`config.mk`:
```
export PLATFORM = asap7
export DESIGN_NAME = mem_access_stage
export DESIGN_NICKNAME = d
export VERILOG_FILES = /design/src/rtl/mem_access_stage.sv
export SDC_FILE = /design/constraint.sdc
export NUM_CORES = 1
export LEC_CHECK = 0
export BUFFER_PORTS_ARGS = -buffer_cell BUFx2_ASAP7_75t_R
export CAP_MARGIN = 20
export CORE_ASPECT_RATIO = 1.25
export CORE_UTILIZATION = 30
export CORNER = BC
export DETAILED_ROUTE_END_ITERATION = 10
export HOLD_SLACK_MARGIN = 15.0
export SYNTH_ARGS = -nofsm -noshare
export SYNTH_HDL_FRONTEND = slang
export SYNTH_SLANG_ARGS = --single-unit
```
`constraint.sdc`:
```
# times in ps, capacitances in fF
create_clock -name clk -period 245 [get_ports clk]
set_input_delay 36.75 -clock clk [delete_from_list [all_inputs] [get_ports clk]]
set_output_delay 36.75 -clock clk [all_outputs]
set_load 2 [all_outputs]
```
`src/rtl/mem_access_stage.sv`:
```
// MEM stage: resolves branches, issues loads/stores over a request/ready port,
// aligns and extends load data, and registers the MEM/WB outputs.
module mem_access_stage #(
    parameter int Width = 32
) (
    input  logic               clk,
    input  logic               rst,
    input  logic               in_valid,
    input  logic [Width-1:0]   branch_addr,
    input  logic [Width-1:0]   alu_result,
    input  logic [Width-1:0]   rs2_data,
    input  logic               zero,
    input  logic               branch,
    input  logic               mem_read,
    input  logic               mem_write,
    input  logic [2:0]         funct3,
    input  logic [2:0]         wb_ctrl_in,
    input  logic [4:0]         rd_in,
    output logic               stall,
    output logic               pc_sel,
    output logic [Width-1:0]   branch_target,
    output logic               mem_req,
    output logic               mem_we,
    output logic [Width-1:0]   mem_addr,
    output logic [Width/8-1:0] mem_be,
    output logic [Width-1:0]   mem_wdata,
    input  logic [Width-1:0]   mem_rdata,
    input  logic               mem_ready,
    output logic               wb_valid,
    output logic               wb_misalign,
    output logic [Width-1:0]   wb_alu_result,
    output logic [Width-1:0]   wb_load_data,
    output logic [2:0]         wb_ctrl,
    output logic [4:0]         wb_rd
);
    localparam int BEW  = Width / 8;
    localparam int OFFW = $clog2(BEW);
    localparam logic [BEW-1:0] BE_B = BEW'(1'b1);
    localparam logic [BEW-1:0] BE_H = BEW'(2'b11);
    localparam logic [BEW-1:0] BE_W = BEW'(4'hF);

    typedef enum logic [0:0] {IDLE = 1'b0, REQ = 1'b1} state_t;

    state_t           state_q;
    logic [OFFW-1:0]  off_q;
    logic [2:0]       funct3_q;
    logic [2:0]       pend_ctrl_q;
    logic [4:0]       pend_rd_q;
    logic [Width-1:0] pend_alu_q;

    logic [OFFW-1:0]  off_s;
    logic             access_s;
    logic             misalign_s;
    logic             go_s;
    logic [BEW-1:0]   be_s;
    logic [Width-1:0] wdata_s;
    logic [Width-1:0] lane_s;
    logic [Width-1:0] load_s;

    assign off_s         = alu_result[OFFW-1:0];
    assign access_s      = in_valid & (mem_read | mem_write);
    assign go_s          = access_s & ~misalign_s;
    assign branch_target = branch_addr;
    assign pc_sel        = in_valid & branch & zero & (state_q == IDLE) & ~rst;
    assign stall         = ((state_q == IDLE) & go_s) | ((state_q == REQ) & ~mem_ready);

    // Access size decode: alignment check, byte enables and lane-replicated store data
    always_comb begin
        misalign_s = 1'b1;
        be_s       = {BEW{1'b0}};
        wdata_s    = {Width{1'b0}};
        case (funct3)
            3'b000, 3'b100: begin
                misalign_s = 1'b0;
                be_s       = BE_B << off_s;
                wdata_s    = {BEW{rs2_data[7:0]}};
            end
            3'b001, 3'b101: begin
                misalign_s = off_s[0];
                be_s       = BE_H << off_s;
                wdata_s    = {(Width/16){rs2_data[15:0]}};
            end
            3'b010, 3'b110: begin
                // The unsigned word form only exists on the 64-bit datapath
                misalign_s = ((funct3[2] == 1'b1) && (Width == 32)) || (off_s[1:0] != 2'b00);
                be_s       = BE_W << off_s;
                wdata_s    = {(Width/32){rs2_data[31:0]}};
            end
            3'b011: begin
                misalign_s = (Width == 32) || (off_s != {OFFW{1'b0}});
                be_s       = {BEW{1'b1}};
                wdata_s    = rs2_data;
            end
            default: begin
                misalign_s = 1'b1;
                be_s       = {BEW{1'b0}};
                wdata_s    = {Width{1'b0}};
            end
        endcase
    end

    // Load lane extraction and sign/zero extension from the latched offset
    always_comb begin
        lane_s = mem_rdata >> {off_q, 3'b000};
        case (funct3_q)
            3'b000:  load_s = Width'($signed(lane_s[7:0]));
            3'b100:  load_s = Width'(lane_s[7:0]);
            3'b001:  load_s = Width'($signed(lane_s[15:0]));
            3'b101:  load_s = Width'(lane_s[15:0]);
            3'b010:  load_s = Width'($signed(lane_s[31:0]));
            3'b110:  load_s = Width'(lane_s[31:0]);
            default: load_s = lane_s;
        endcase
    end

    // Stage FSM with registered memory-port and MEM/WB outputs
    always_ff @(posedge clk) begin
        if (rst) begin
            state_q       <= IDLE;
            off_q         <= {OFFW{1'b0}};
            funct3_q      <= 3'b000;
            pend_ctrl_q   <= 3'b000;
            pend_rd_q     <= 5'd0;
            pend_alu_q    <= {Width{1'b0}};
            mem_req       <= 1'b0;
            mem_we        <= 1'b0;
            mem_addr      <= {Width{1'b0}};
            mem_be        <= {BEW{1'b0}};
            mem_wdata     <= {Width{1'b0}};
            wb_valid      <= 1'b0;
            wb_misalign   <= 1'b0;
            wb_alu_result <= {Width{1'b0}};
            wb_load_data  <= {Width{1'b0}};
            wb_ctrl       <= 3'b000;
            wb_rd         <= 5'd0;
        end else begin
            case (state_q)
                IDLE: begin
                    if (go_s) begin
                        state_q     <= REQ;
                        off_q       <= off_s;
                        funct3_q    <= funct3;
                        pend_ctrl_q <= wb_ctrl_in;
                        pend_rd_q   <= rd_in;
                        pend_alu_q  <= alu_result;
                        mem_req     <= 1'b1;
                        mem_we      <= mem_write;
                        mem_addr    <= {alu_result[Width-1:OFFW], {OFFW{1'b0}}};
                        mem_be      <= be_s;
                        mem_wdata   <= wdata_s;
                        wb_valid    <= 1'b0;
                    end else if (in_valid) begin
                        wb_valid      <= 1'b1;
                        wb_misalign   <= access_s & misalign_s;
                        wb_alu_result <= alu_result;
                        wb_load_data  <= {Width{1'b0}};
                        wb_ctrl       <= wb_ctrl_in;
                        wb_rd         <= rd_in;
                    end else begin
                        wb_valid <= 1'b0;
                    end
                end
                REQ: begin
                    if (mem_ready) begin
                        state_q       <= IDLE;
                        mem_req       <= 1'b0;
                        wb_valid      <= 1'b1;
                        wb_misalign   <= 1'b0;
                        wb_alu_result <= pend_alu_q;
                        wb_load_data  <= mem_we ? {Width{1'b0}} : load_s;
                        wb_ctrl       <= pend_ctrl_q;
                        wb_rd         <= pend_rd_q;
                    end else begin
                        wb_valid <= 1'b0;
                    end
                end
                default: begin
                    state_q <= IDLE;
                    mem_req <= 1'b0;
                end
            endcase
        end
    end
endmodule
```
Word-level counts from Yosys, hierarchy flattened
Index checks and enable logic that the tools add are counted.
Widths: inputs -> output; s select.
- register bits after elaboration: 188
- reduce and logical (&&, ||, !) cells: 11
- shift operators: 4
- equal/unequal tests: 13
- mux-type cells: 34
- bitwise logic cells: 15
- operator list (cell ; number):
    $mux 32 ; 7
    $pmux 32 s2 ; 2
    $pmux 32 s4 ; 1
    $pmux 32 s3 ; 1
    $shr 32x5->32 ; 1
    $pmux 4 s4 ; 1
    $eq 3x3->1 const B ; 5
    $mux 5 ; 3
    $pmux 5 s2 ; 1
    $and 1x1->1 ; 9
    $mux 1 ; 9
    $mux 3 ; 3
    $ne 2x2->1 const B ; 4
    $pmux 1 s2 ; 4
    $eq 3x1->1 const B ; 2
    $eq 3x2->1 const B ; 2
    $logic_not 3->1 ; 2
    $pmux 3 s2 ; 1
    $reduce_or 2->1 ; 3
    $not 1->1 ; 4
    $reduce_and 2->1 ; 2
    $shl 1x2->4 const A ; 1
    $shl 2x2->4 const A ; 1
    $shl 4x2->4 const A ; 1
    other kinds (6) ; 7

Logic depth before layout (Yosys ltp)
Gate-level depths: netlist of the first run.
- depth in word-level cells: 7
- gate-level depth with buffers: 8

Least setup slack after synthesis of the first run
No wires, ideal clock.
- path kind: register to register
- from: reg state_q
- to: reg wb_load_data[20]
- stages on the path, launching flop included: 8
- slack: 50.5 ps
- path buffers: 2
- arrival: 179.1 ps
- clock period less this slack: 194.5 ps
- required time: 229.6 ps
- path through: DFFHQNx1 > INVx1 > AND2x2 > AO21x1 > BUFx3 > NOR2x1 > BUFx2 > AO221x1
- cells in the longest elaborated chain, start to end: 3
- elaborated cells between the ends (all ways): 6
- those cells by class: 3 x eq/ne; 1 x mux; 1 x bitwise; 1 x reduce/logical
- ends and longest elaborated chain (what ; line ; RTL):
    from (decl) ; 44 ; state_t state_q;
    from (signal assigned) ; 119 ; state_q <= IDLE;
    from (signal assigned) ; 140 ; state_q <= REQ;
    from (signal assigned) ; 165 ; state_q <= IDLE;
    $not 1->1 (no line) ; -- ;
    $ne 2x2->1 (no line) ; -- ;
    $reduce_and 3->1 (no line) ; -- ;
    to (signal assigned) ; 133 ; wb_load_data <= {Width{1'b0}};
    to (signal assigned) ; 156 ; wb_load_data <= {Width{1'b0}};
    to (signal assigned) ; 170 ; wb_load_data <= mem_we ? {Width{1'b0}} : load_s;
    to (decl) ; 32 ; output logic [Width-1:0] wb_load_data,
Several ways; a longest one is shown, not always the timed one.
A chain may end at the register's enable or synchronous reset.

Worst setup path after layout of the first run
- from: reg state_q
- to: out stall
- cells in the longest elaborated chain, start to end: 3
- elaborated cells between the ends (all ways): 4
- those cells by class: 4 x bitwise
- ends and longest elaborated chain (what ; line ; RTL):
    $not 1->1 (no line) ; -- ;
    $and 1x1->1 ; 65 ; assign stall = ((state_q == IDLE) & go_s) | ((state_q == REQ) & ~mem_ready);
    $or 1x1->1 * ; 65 ;
    to (decl) ; 19 ; output logic stall,
Every way passes the cells marked *; elsewhere a longest branch is shown, timed or not.

==> results of run 1 <==
-- power groups by stage --
stage	clock, uW	sequential (uW)	combinational, uW
final	1310	1090	595
after detailed placement	0	1110	540
after CTS	1330	1090	597
after global placement	0	1110	538
after global routing	1360	1090	625
after floorplan	0	1110	405
-- worst min-delay path: cells and delay by family --
family        cells  cell delay (ps)
buf+inv           2               37
simple gates      1               14
-- layout make-up --
class,instances,area (um2)
fillers,1858,222
multi-input cells,521,52.8
flip-flops and latches,156,45.5
repair buffers,443,33.3
inverters,163,7.19
clock buffers,24,7.00
well taps,160,4.67
clock inverters,8,0.787
tie cells,2,0.0875
-- worst max path at each step --
stage / from / endpoint / cells after the start
after floorplan: state_q$_SDFF_PP0_ / wb_load_data[20]$_SDFFE_PP0P_ / 7
after global placement: alu_result[0] / wb_alu_result[10]$_SDFFE_PP0P_ / 8
after detailed placement: alu_result[0] / wb_alu_result[10]$_SDFFE_PP0P_ / 8
after CTS: state_q$_SDFF_PP0_ / stall / 4
after global routing: state_q$_SDFF_PP0_ / stall / 5
final: state_q$_SDFF_PP0_ / stall / 5
-- cells in the final DEF (no fill, tap or decap), drive strengths merged, types with 16 or more instances in the layout --
cell / count
AND2: 41
AO21: 96
AO22: 16
AO221: 16
BUF: 467
DFFHQN: 156
INV: 171
NAND2: 59
NOR2: 60
OA21: 91
OA211: 103
-- timing repair --
item	4_1_cts	5_1_grt
setup buffers	1	0
endpoints found under the hold margin	140	3
gates resized for setup	2	1
hold buffers	155	3
setup endpoints to repair	1	1
-- routing by layer --
metal	part of all wire	up-vias	global-route usage	wire length (um)
M2	0.38	4990	0.184	1230
M6	0.00031	0	0.000827	1
M4	0.086	216	0.0274	277
M7	0	-	0	0
M5	0.061	12	0.0373	196
M1	-	3828	-	-
M3	0.47	604	0.169	1510
-- registers in the layout (all words and copies together), names as in the netlist, 3 cells and up --
signal         flops
pend_ctrl_q        3
wb_load_data      32
mem_be             4
wb_rd              5
wb_alu_result     32
mem_wdata         32
pend_alu_q        31
pend_rd_q          5
wb_ctrl            3
funct3_q           3
-- synthesized netlist by cell type (8+ instances only) --
cell	number	area share
NAND2x1	59	0.046
OA211x2	103	0.11
NOR2x1	60	0.046
AND2x2	40	0.031
OR3x1	8	0.0062
DFFHQNx1	156	0.40
OA21x2	91	0.082
AO221x1	16	0.021
INVx1	161	0.062
AO22x1	16	0.019
AND3x1	8	0.0062
AO21x1	95	0.074
BUFx2	99	0.064
AO32x1	9	0.0093
-- stage by stage --
step / setup slack, ps / instances / instance area (um2) / hold WS, ps
final: 8.52 / 1477 / 151 / 17.3
after global routing: 0.0385 / 1477 / 151 / 15.3
after CTS: 2.21 / 1474 / 151 / 15.1
after detailed placement: 24.2 / 1286 / 132 / 40.4
after global placement: 27.0 / 1286 / 132 / 40.4
after floorplan: 50.5 / 945 / 113 / 39.0
-- logic make-up (layout without fill, tap and decap cells) --
group,Yosys count,in the layout
AND/OR/NAND/NOR,182,182
AO/OA/AOI/OAI,339,339
flip-flops,156,156
buffers and inverters,266,638
other,1,2
==> flow_summary.ini, run 1 <==
[timing]
min_period_ps = 236
hold_viol_final = 0
rsz0062_at_grt = no
finalSetupTns_ps = 0
relSlewSlack = 0.493
worst_pin_slew_ps = 162
skew_ps = 4.58
fmax_ghz = 4.23
setup_violations = 0
fin_crit_sh = 0.965
slew_viol_final = 0

[yosys]
yosys_most_used_dff = DFFHQNx1
async_reset_ff_frac = 0
syn_inst = 944
ys_ff_latch = 156
yosys_warnings = 1
synth_comb_area_leader = compound AO/OA/AOI/OAI gates
synth_compound_area_frac = 0.322
synth.distinct_cells = 29
synthAdderAreaFrac = 0
post_synth_and_or_nand_nor_area_fraction = 0.144
syn_area_um2 = 113
syn_area_per_cell_um2 = 0.120
ys_seq_area_frac = 0.403
synth_xor_area_frac = 0

[critical_path]
rr_endpoint = wb_load_data[31]$_SDFFE_PP0P_
worstReg2RegStart = state_q$_SDFF_PP0_
rrSetupSlack_ps = 35
startpoint_type = flop
crit_fanout = 5
path_buf_inv = 1
end_kind = primary output
slowest_stage = DFFHQNx2
crit_type = flop to primary output
cpPeakStageDelay_ps = 47
crit_path_frequent_cell = AND2x4
reg2reg_depth = 6
cp_data_arrival_time_ps = 200
cp.required_ps = 208
cpLargestDelayFamily = flip-flops
crit_chain = AND2x4, OA21x2, AND2x4, AO21x1, BUFx2

[grt]
grt_start_max_net_pins = 80
grt_pass1_wl_mm = 4.86
grt_util_all_layers = 0.0851
overflow = 0
grt_pass1_vias = 9330

[clock_network]
path_clk_slew_ps = 11
cts_sinks = 156
htree_num_levels = 4
cts_root_buffer = BUFx8
worstSkewPairLatency_ps = 60
clock_tree.buffer_depth = 2
cts_tree = built
numCtsBuffers = 17

[min_path]
holdPathStages = 3
hp-start = rst
hold_end = wb_load_data[5]$_SDFFE_PP0P_
hold_class = input pin to flop

[floorplanning]
rows = 80
core_um2 = 373
dieArea_um2 = 459
fp.dieW_um = 19.4
pin_count = 325
die_h_um = 23.7
initial_core_util = 0.303

[routing]
wl_per_cell_um = 2.18
drt_iter0_markers = 194
drtAntennaViolNets = 0
viasPerCell = 6.53
drtPass1Iterations = 4
num_vias = 9650
routed_wl_mm = 3.22
drc = 0

[pwr]
power.density_nw_per_um2 = 19800
p_int_uw = 2200
p_leak_uw = 0.0974
switching_share = 0.264
p_seq_frac = 0.363
p_switching_uw = 788
peakVddDrop_uv = 6800
p_total_uw = 2990
p_clk_frac = 0.438
p_comb_frac = 0.199

[finish]
diodes = 0
final_net_count = 1451
area_growth_pct = 33.9
layout-drive-gt1-share = 0.548
fin_util = 0.405

[placed_design]
io_buffers = 258
gp_congestion = 0.546
place_hpwl_mm = 2.31

[run]
drv_cap = 0

[run_status]
outcome = finished clean
Power figures use the tool's default switching activity.
==> inputs of run 2 (changes only) <==
Settings changed: ABC_AREA set to 1.
==> run 2 against run 1 <==
  * Worst setup slack gained 1.5 ps
  * Register-to-register slack worse by 14 ps
  * Combinational power is 13% higher
  * Critical path depth decreased by 1
  * Via count increased by 14%
  * First-iteration DRC count shrank 38%
  * Synthesized cell count up 18%
  * Cell count grew 17%
  * Clock power decreased by 6%
  * Die area grew 19%
==> flow_summary.ini, run 2 <==
[run_status]
outcome = finished clean

[grt]
overflow = 0
grt_pass1_vias = 10700
grt_start_max_net_pins = 57
grt_util_all_layers = 0.0814
grt_pass1_wl_mm = 5.64

[critical_path]
rr_endpoint = wb_load_data[4]$_SDFFE_PP0P_
end_kind = primary output
rrSetupSlack_ps = 20
crit_fanout = 27
worstReg2RegStart = state_q$_SDFF_PP0_
crit_type = flop to primary output
reg2reg_depth = 7
cp_data_arrival_time_ps = 198
startpoint_type = flop
cp.required_ps = 208
crit_start = state_q$_SDFF_PP0_

[yosys]
ys_seq_area_frac = 0.332
synth_common_cells = INVx1, AOI21x1, DFFHQNx1
syn_area_per_cell_um2 = 0.123
synth.distinct_cells = 31
syn_inst = 1117
yosys_warnings = 1
synth_top_cells_by_area = DFFHQNx1, AOI21x1, OAI21x1
yosysTopAreaCell = DFFHQNx1
ys_ff_latch = 156
syn_area_um2 = 137
yosys_most_used_dff = DFFHQNx1
yosys.area.top_type_share = 0.332
synth.most_common_cell = INVx1
async_reset_ff_frac = 0

[timing]
setup_violations = 0
finalSetupTns_ps = 0
worst_pin_slew_ps = 121
slew_viol_final = 0
skew_ps = 4.46
min_period_ps = 235
fin_crit_sh = 0.959
rsz0062_at_grt = no
finalHoldWorstSlack_ps = 17.0
relSlewSlack = 0.623
hold_viol_final = 0
setup_slack_ps = 10.0
fmax_ghz = 4.26

[finish]
multi_input_area_um2 = 72.0
diodes = 0
final_net_count = 1689
area_growth_pct = 30.7
largestRegisters = mem_wdata (32), wb_alu_result (32), wb_load_data (32)
layout_common_cells = BUFx2, INVx1, AOI21x1
seq_area_um2 = 45.5
nFillCells = 2203
final_common_cell = BUFx2
layout-drive-gt1-share = 0.437

[floorplanning]
pin_count = 325
die_h_um = 25.9
dieArea_um2 = 547
rows = 88
initial_core_util = 0.303
core_um2 = 453
fp.dieW_um = 21.1

[routing]
drtPass1Iterations = 6
routed_wl_mm = 3.61
drtAntennaViolNets = 0
wl_per_cell_um = 2.09
viasPerCell = 6.33
wl_m2_mm = 1.37
drc = 0
num_vias = 11000
drt_iter0_markers = 121
m3WireLength_mm = 1.75
wl_m4_um = 316

[min_path]
holdPathStages = 5
hold_class = input pin to flop
hp-start = mem_rdata[30]
hold_end = wb_load_data[30]$_SDFFE_PP0P_

[pwr]
peakVddDrop_uv = 7910
p_leak_uw = 0.107
power.density_nw_per_um2 = 16600

[run]
drv_cap = 0

[clock_network]
htree_num_levels = 4
cts_root_buffer = BUFx8
worstSkewPairLatency_ps = 62
path_clk_slew_ps = 11
clock_tree.buffer_depth = 2
cts_tree = built
numCtsBuffers = 17
cts_sinks = 156

[placed_design]
io_buffers = 258
place_hpwl_mm = 2.67
dp_worst_setup_slack_ps = 23.4
gp_congestion = 0.566
-- run 2: cell count changes after synthesis, sizes merged, moves of 15 or more --
cell / before / now
OA211: 103 / 0
AO21: 96 / 72
INV: 163 / 195
OA22: 0 / 16
NAND2: 59 / 25
AOI21: 3 / 160
AO22: 16 / 1
AO221: 16 / 0
BUF: 103 / 121
OA21: 91 / 57
NOR2: 60 / 90
OAI21: 1 / 108
NAND3: 0 / 73
-- run 2: cell type report --
class                   instances  share of cell area
multi-input cells             644               0.402
flip-flops and latches        156               0.254
repair buffers                526               0.223
inverters                     195              0.0486
clock buffers                  20              0.0334
well taps                     176              0.0287
clock inverters                12              0.0103
tie cells                       2            0.000488
-- run 2: through the flow --
stage / area (um2) / power [uW] / utilization / std cells
after floorplan: 137 / 1570 / - / 1118
after global placement: 154 / 1690 / 0.340 / 1467
after detailed placement: 154 / 1690 / 0.340 / 1467
after CTS: 179 / 2990 / 0.395 / 1728
after global routing: 179 / 3060 / 0.396 / 1731
final: 179 / 2970 / 0.396 / 1731
-- run 2: kinds of logic (layout without fill, tap and decap cells) --
group                  count (synthesis)  in the layout  share of synthesized area
AO/OA/AOI/OAI                        416            416                      0.337
buffers and inverters                316            753                      0.143
flip-flops                           156            156                      0.332
other                                  1              2                   0.000319
AND/OR/NAND/NOR                      228            228                      0.187
-- run 2: critical path, stage by stage, from the launching register on --
cell and delay (ps):
DFFHQNx2 45, BUFx4 37, INVx1 14, AO21x2 22, BUFx2 16
-- run 2: repair_timing --
action	4_1_cts	5_1_grt
setup buffers	2	1
gates resized for setup	4	1
hold buffers	227	2
pin swaps	1	1
setup endpoints to repair	1	1
hold endpoints to repair	145	2
-- run 2: power breakdown --
| group | leakage, uW | switching, uW | total [uW] | internal, uW |
|---|---|---|---|---|
| registers | 0.0256 | 34.8 | 1070 | 1040 |
| clock network | 0.00697 | 493 | 1230 | 735 |
| logic | 0.0742 | 376 | 674 | 298 |
| total | 0.107 | 903 | 2970 | 2070 |
-- run 2: per-layer routing --
metal,part of all wire,track usage,vias up
M7,0,0,-
M6,0.0028,0.00227,0
M5,0.046,0.0299,14
M4,0.087,0.0299,181
M3,0.48,0.164,592
M2,0.38,0.172,5762
M1,-,-,4411
-- run 2: worst max-delay path by stage --
| stage | to | slack, ps | cells past startpoint |
|---|---|---|---|
| 2_1_floorplan | stall | 71 | 6 |
| 3_3_place_gp | wb_rd[0]$_SDFFE_PP0P_ | 24 | 8 |
| 3_5_place_dp | wb_alu_result[23]$_SDFFE_PP0P_ | 23 | 8 |
| 4_1_cts | stall | 4 | 4 |
| 5_1_grt | stall | 1 | 4 |
| 6_report | stall | 10 | 4 |
==> inputs of run 3 (changes only) <==
Settings changed: CTS_BUF_LIST set to BUFx8_ASAP7_75t_R, PLACE_DENSITY_LB_ADDON set to 0.05.
==> run 3 against run 2 <==
  * Cell count down 7.3%
  * Flip-flop and latch count unchanged
  * Count of clock-buffer cells in the layout up 1
  * Sequential share of layout area up 1.9 points
  * Largest cell class unchanged
  * Via count down 7.3%
  * Cell area down 6.9%
  * Worst hold slack better by 1.8 ps
  * Wire length up 2.5%
  * Core utilization down 2.7 points
  * Clock power down 35%
==> flow_summary.ini, run 3 (synthesis results as in run 2) <==
[run_status]
outcome = finished clean

[timing]
fin_crit_sh = 0.957
relSlewSlack = 0.521
min_period_ps = 234
slew_viol_final = 0
rsz0062_at_grt = no
setup_violations = 0
worst_pin_slew_ps = 153
hold_viol_final = 0
skew_ps = 3.29
finalSetupTns_ps = 0
fmax_ghz = 4.27

[critical_path]
crit_start = state_q$_SDFF_PP0_
cp_data_arrival_time_ps = 198
slowest_stage = DFFHQNx2
path_buf_inv = 3
startpoint_type = flop
cp_num_cells = 7
crit_chain = NAND2x2, INVx3, AND2x4, NAND2x2, INVx2, AO21x2, BUFx2
end_kind = primary output
cpPeakStageDelay_ps = 48
cp.required_ps = 208
crit_path_frequent_cell = NAND2x2
rr_endpoint = wb_load_data[18]$_SDFFE_PP0P_
reg2reg_depth = 6
worstReg2RegStart = state_q$_SDFF_PP0_
rrSetupSlack_ps = 33
cpLargestDelayFamily = flip-flops
crit_fanout = 3
cp-endpoint = stall
crit_type = flop to primary output

[pwr]
p_comb_frac = 0.250
power.density_nw_per_um2 = 15000
p_leak_uw = 0.0977
switching_share = 0.316
p_clk_frac = 0.321
p_total_uw = 2490
p_seq_frac = 0.429
peakVddDrop_uv = 4140
p_switching_uw = 790
p_int_uw = 1710

[finish]
seq_area_um2 = 45.5
multi_input_area_um2 = 72.0
layout-drive-gt1-share = 0.387
final_net_count = 1563
nFillCells = 2402
layout_common_cells = BUFx2, INVx1, AOI21x1
largestRegisters = mem_wdata (32), wb_alu_result (32), wb_load_data (32)
area_growth_pct = 21.7
diodes = 0
final_common_cell = BUFx2

[grt]
grt_pass1_vias = 9764
grt_pass1_wl_mm = 5.60
grt_start_max_net_pins = 60
grt_util_all_layers = 0.0828
overflow = 0

[placed_design]
place_hpwl_mm = 2.79
io_buffers = 258
gp_congestion = 0.546

[min_path]
hold_class = input pin to flop
hp-start = mem_rdata[2]

[clock_network]
htree_num_levels = 4
cts_root_buffer = BUFx8
clock_tree.buffer_depth = 2
worstSkewPairLatency_ps = 50
numCtsBuffers = 17
path_clk_slew_ps = 13
cts_tree = built
cts_sinks = 156

[run]
drv_cap = 0

[routing]
drtPass1Iterations = 4
drc = 0
routed_wl_mm = 3.70
drtAntennaViolNets = 0
viasPerCell = 6.33
num_vias = 10200
drt_iter0_markers = 116
wl_per_cell_um = 2.31

[floorplanning]
fp.dieW_um = 21.1
initial_core_util = 0.303
rows = 88
pin_count = 325
dieArea_um2 = 547
core_um2 = 453
die_h_um = 25.9
-- run 3: changes by cell type in the layout (fill, tap and decap cells not counted), sizes merged --
cell,change
BUF,-125
CKINVDC,-3
INV,+2
-- run 3: per-stage QoR --
step	hold WS, ps	std cells	worst slack (ps)	cell area (um2)	utilization
detailed placement	39.4	1470	25.0	155	0.341
floorplan	36.8	1118	71.4	137	-
global placement	39.0	1470	24.9	155	0.341
global route	15.7	1605	0.148	167	0.368
CTS	15.3	1605	1.15	167	0.368
finish	18.8	1605	10.5	167	0.368
-- run 3: how the worst min path moves through the flow --
stage / cells past startpoint / endpoint / slack [ps]
after CTS: 3 / funct3_q[0]$_SDFFE_PP0P_ / 15
after global placement: 1 / pend_alu_q[13]$_SDFFE_PP0P_ / 39
final: 4 / wb_load_data[2]$_SDFFE_PP0P_ / 19
after detailed placement: 1 / pend_alu_q[14]$_SDFFE_PP0P_ / 39
after floorplan: 1 / funct3_q[2]$_SDFFE_PP0P_ / 37
after global routing: 4 / wb_load_data[5]$_SDFFE_PP0P_ / 16
-- run 3: power groups by stage --
stage | Combinational (uW) | Sequential, uW | Clock (uW)
CTS | 634 | 1070 | 819
finish | 625 | 1070 | 800
global route | 659 | 1070 | 848
global placement | 596 | 1100 | 0
floorplan | 476 | 1100 | 0
detailed placement | 595 | 1100 | 0
-- run 3: worst min-delay path, cell delays in order --
cell and delay [ps]:
BUFx2 10, OA21x2 16, OAI21x1 9, AOI21x1 8
-- run 3: layout make-up --
type	count	share of cell area
multi-input combinational	644	0.432
timing repair buffer	400	0.185
tie	2	0.000524
sequential	156	0.273
inverter	195	0.0523
clock buffer	21	0.0220
clock inverter	11	0.00490
tap	176	0.0308
-- run 3: per-layer routing --
metal,routed length (um),track usage,vias up
M7,0,0,-
M6,8,0.00193,0
M5,143,0.0276,12
M4,247,0.0282,164
M3,1740,0.162,447
M2,1560,0.186,5380
M1,-,-,4159
-- run 3: timing repair --
item | 4_1_cts | 5_1_grt
hold buffers | 102 | 0
setup buffers | 1 | 0
pin swaps | 1 | 1
hold endpoints to repair | 100 | 0
endpoints found under the setup margin | 1 | 1
gates resized for setup | 3 | 2
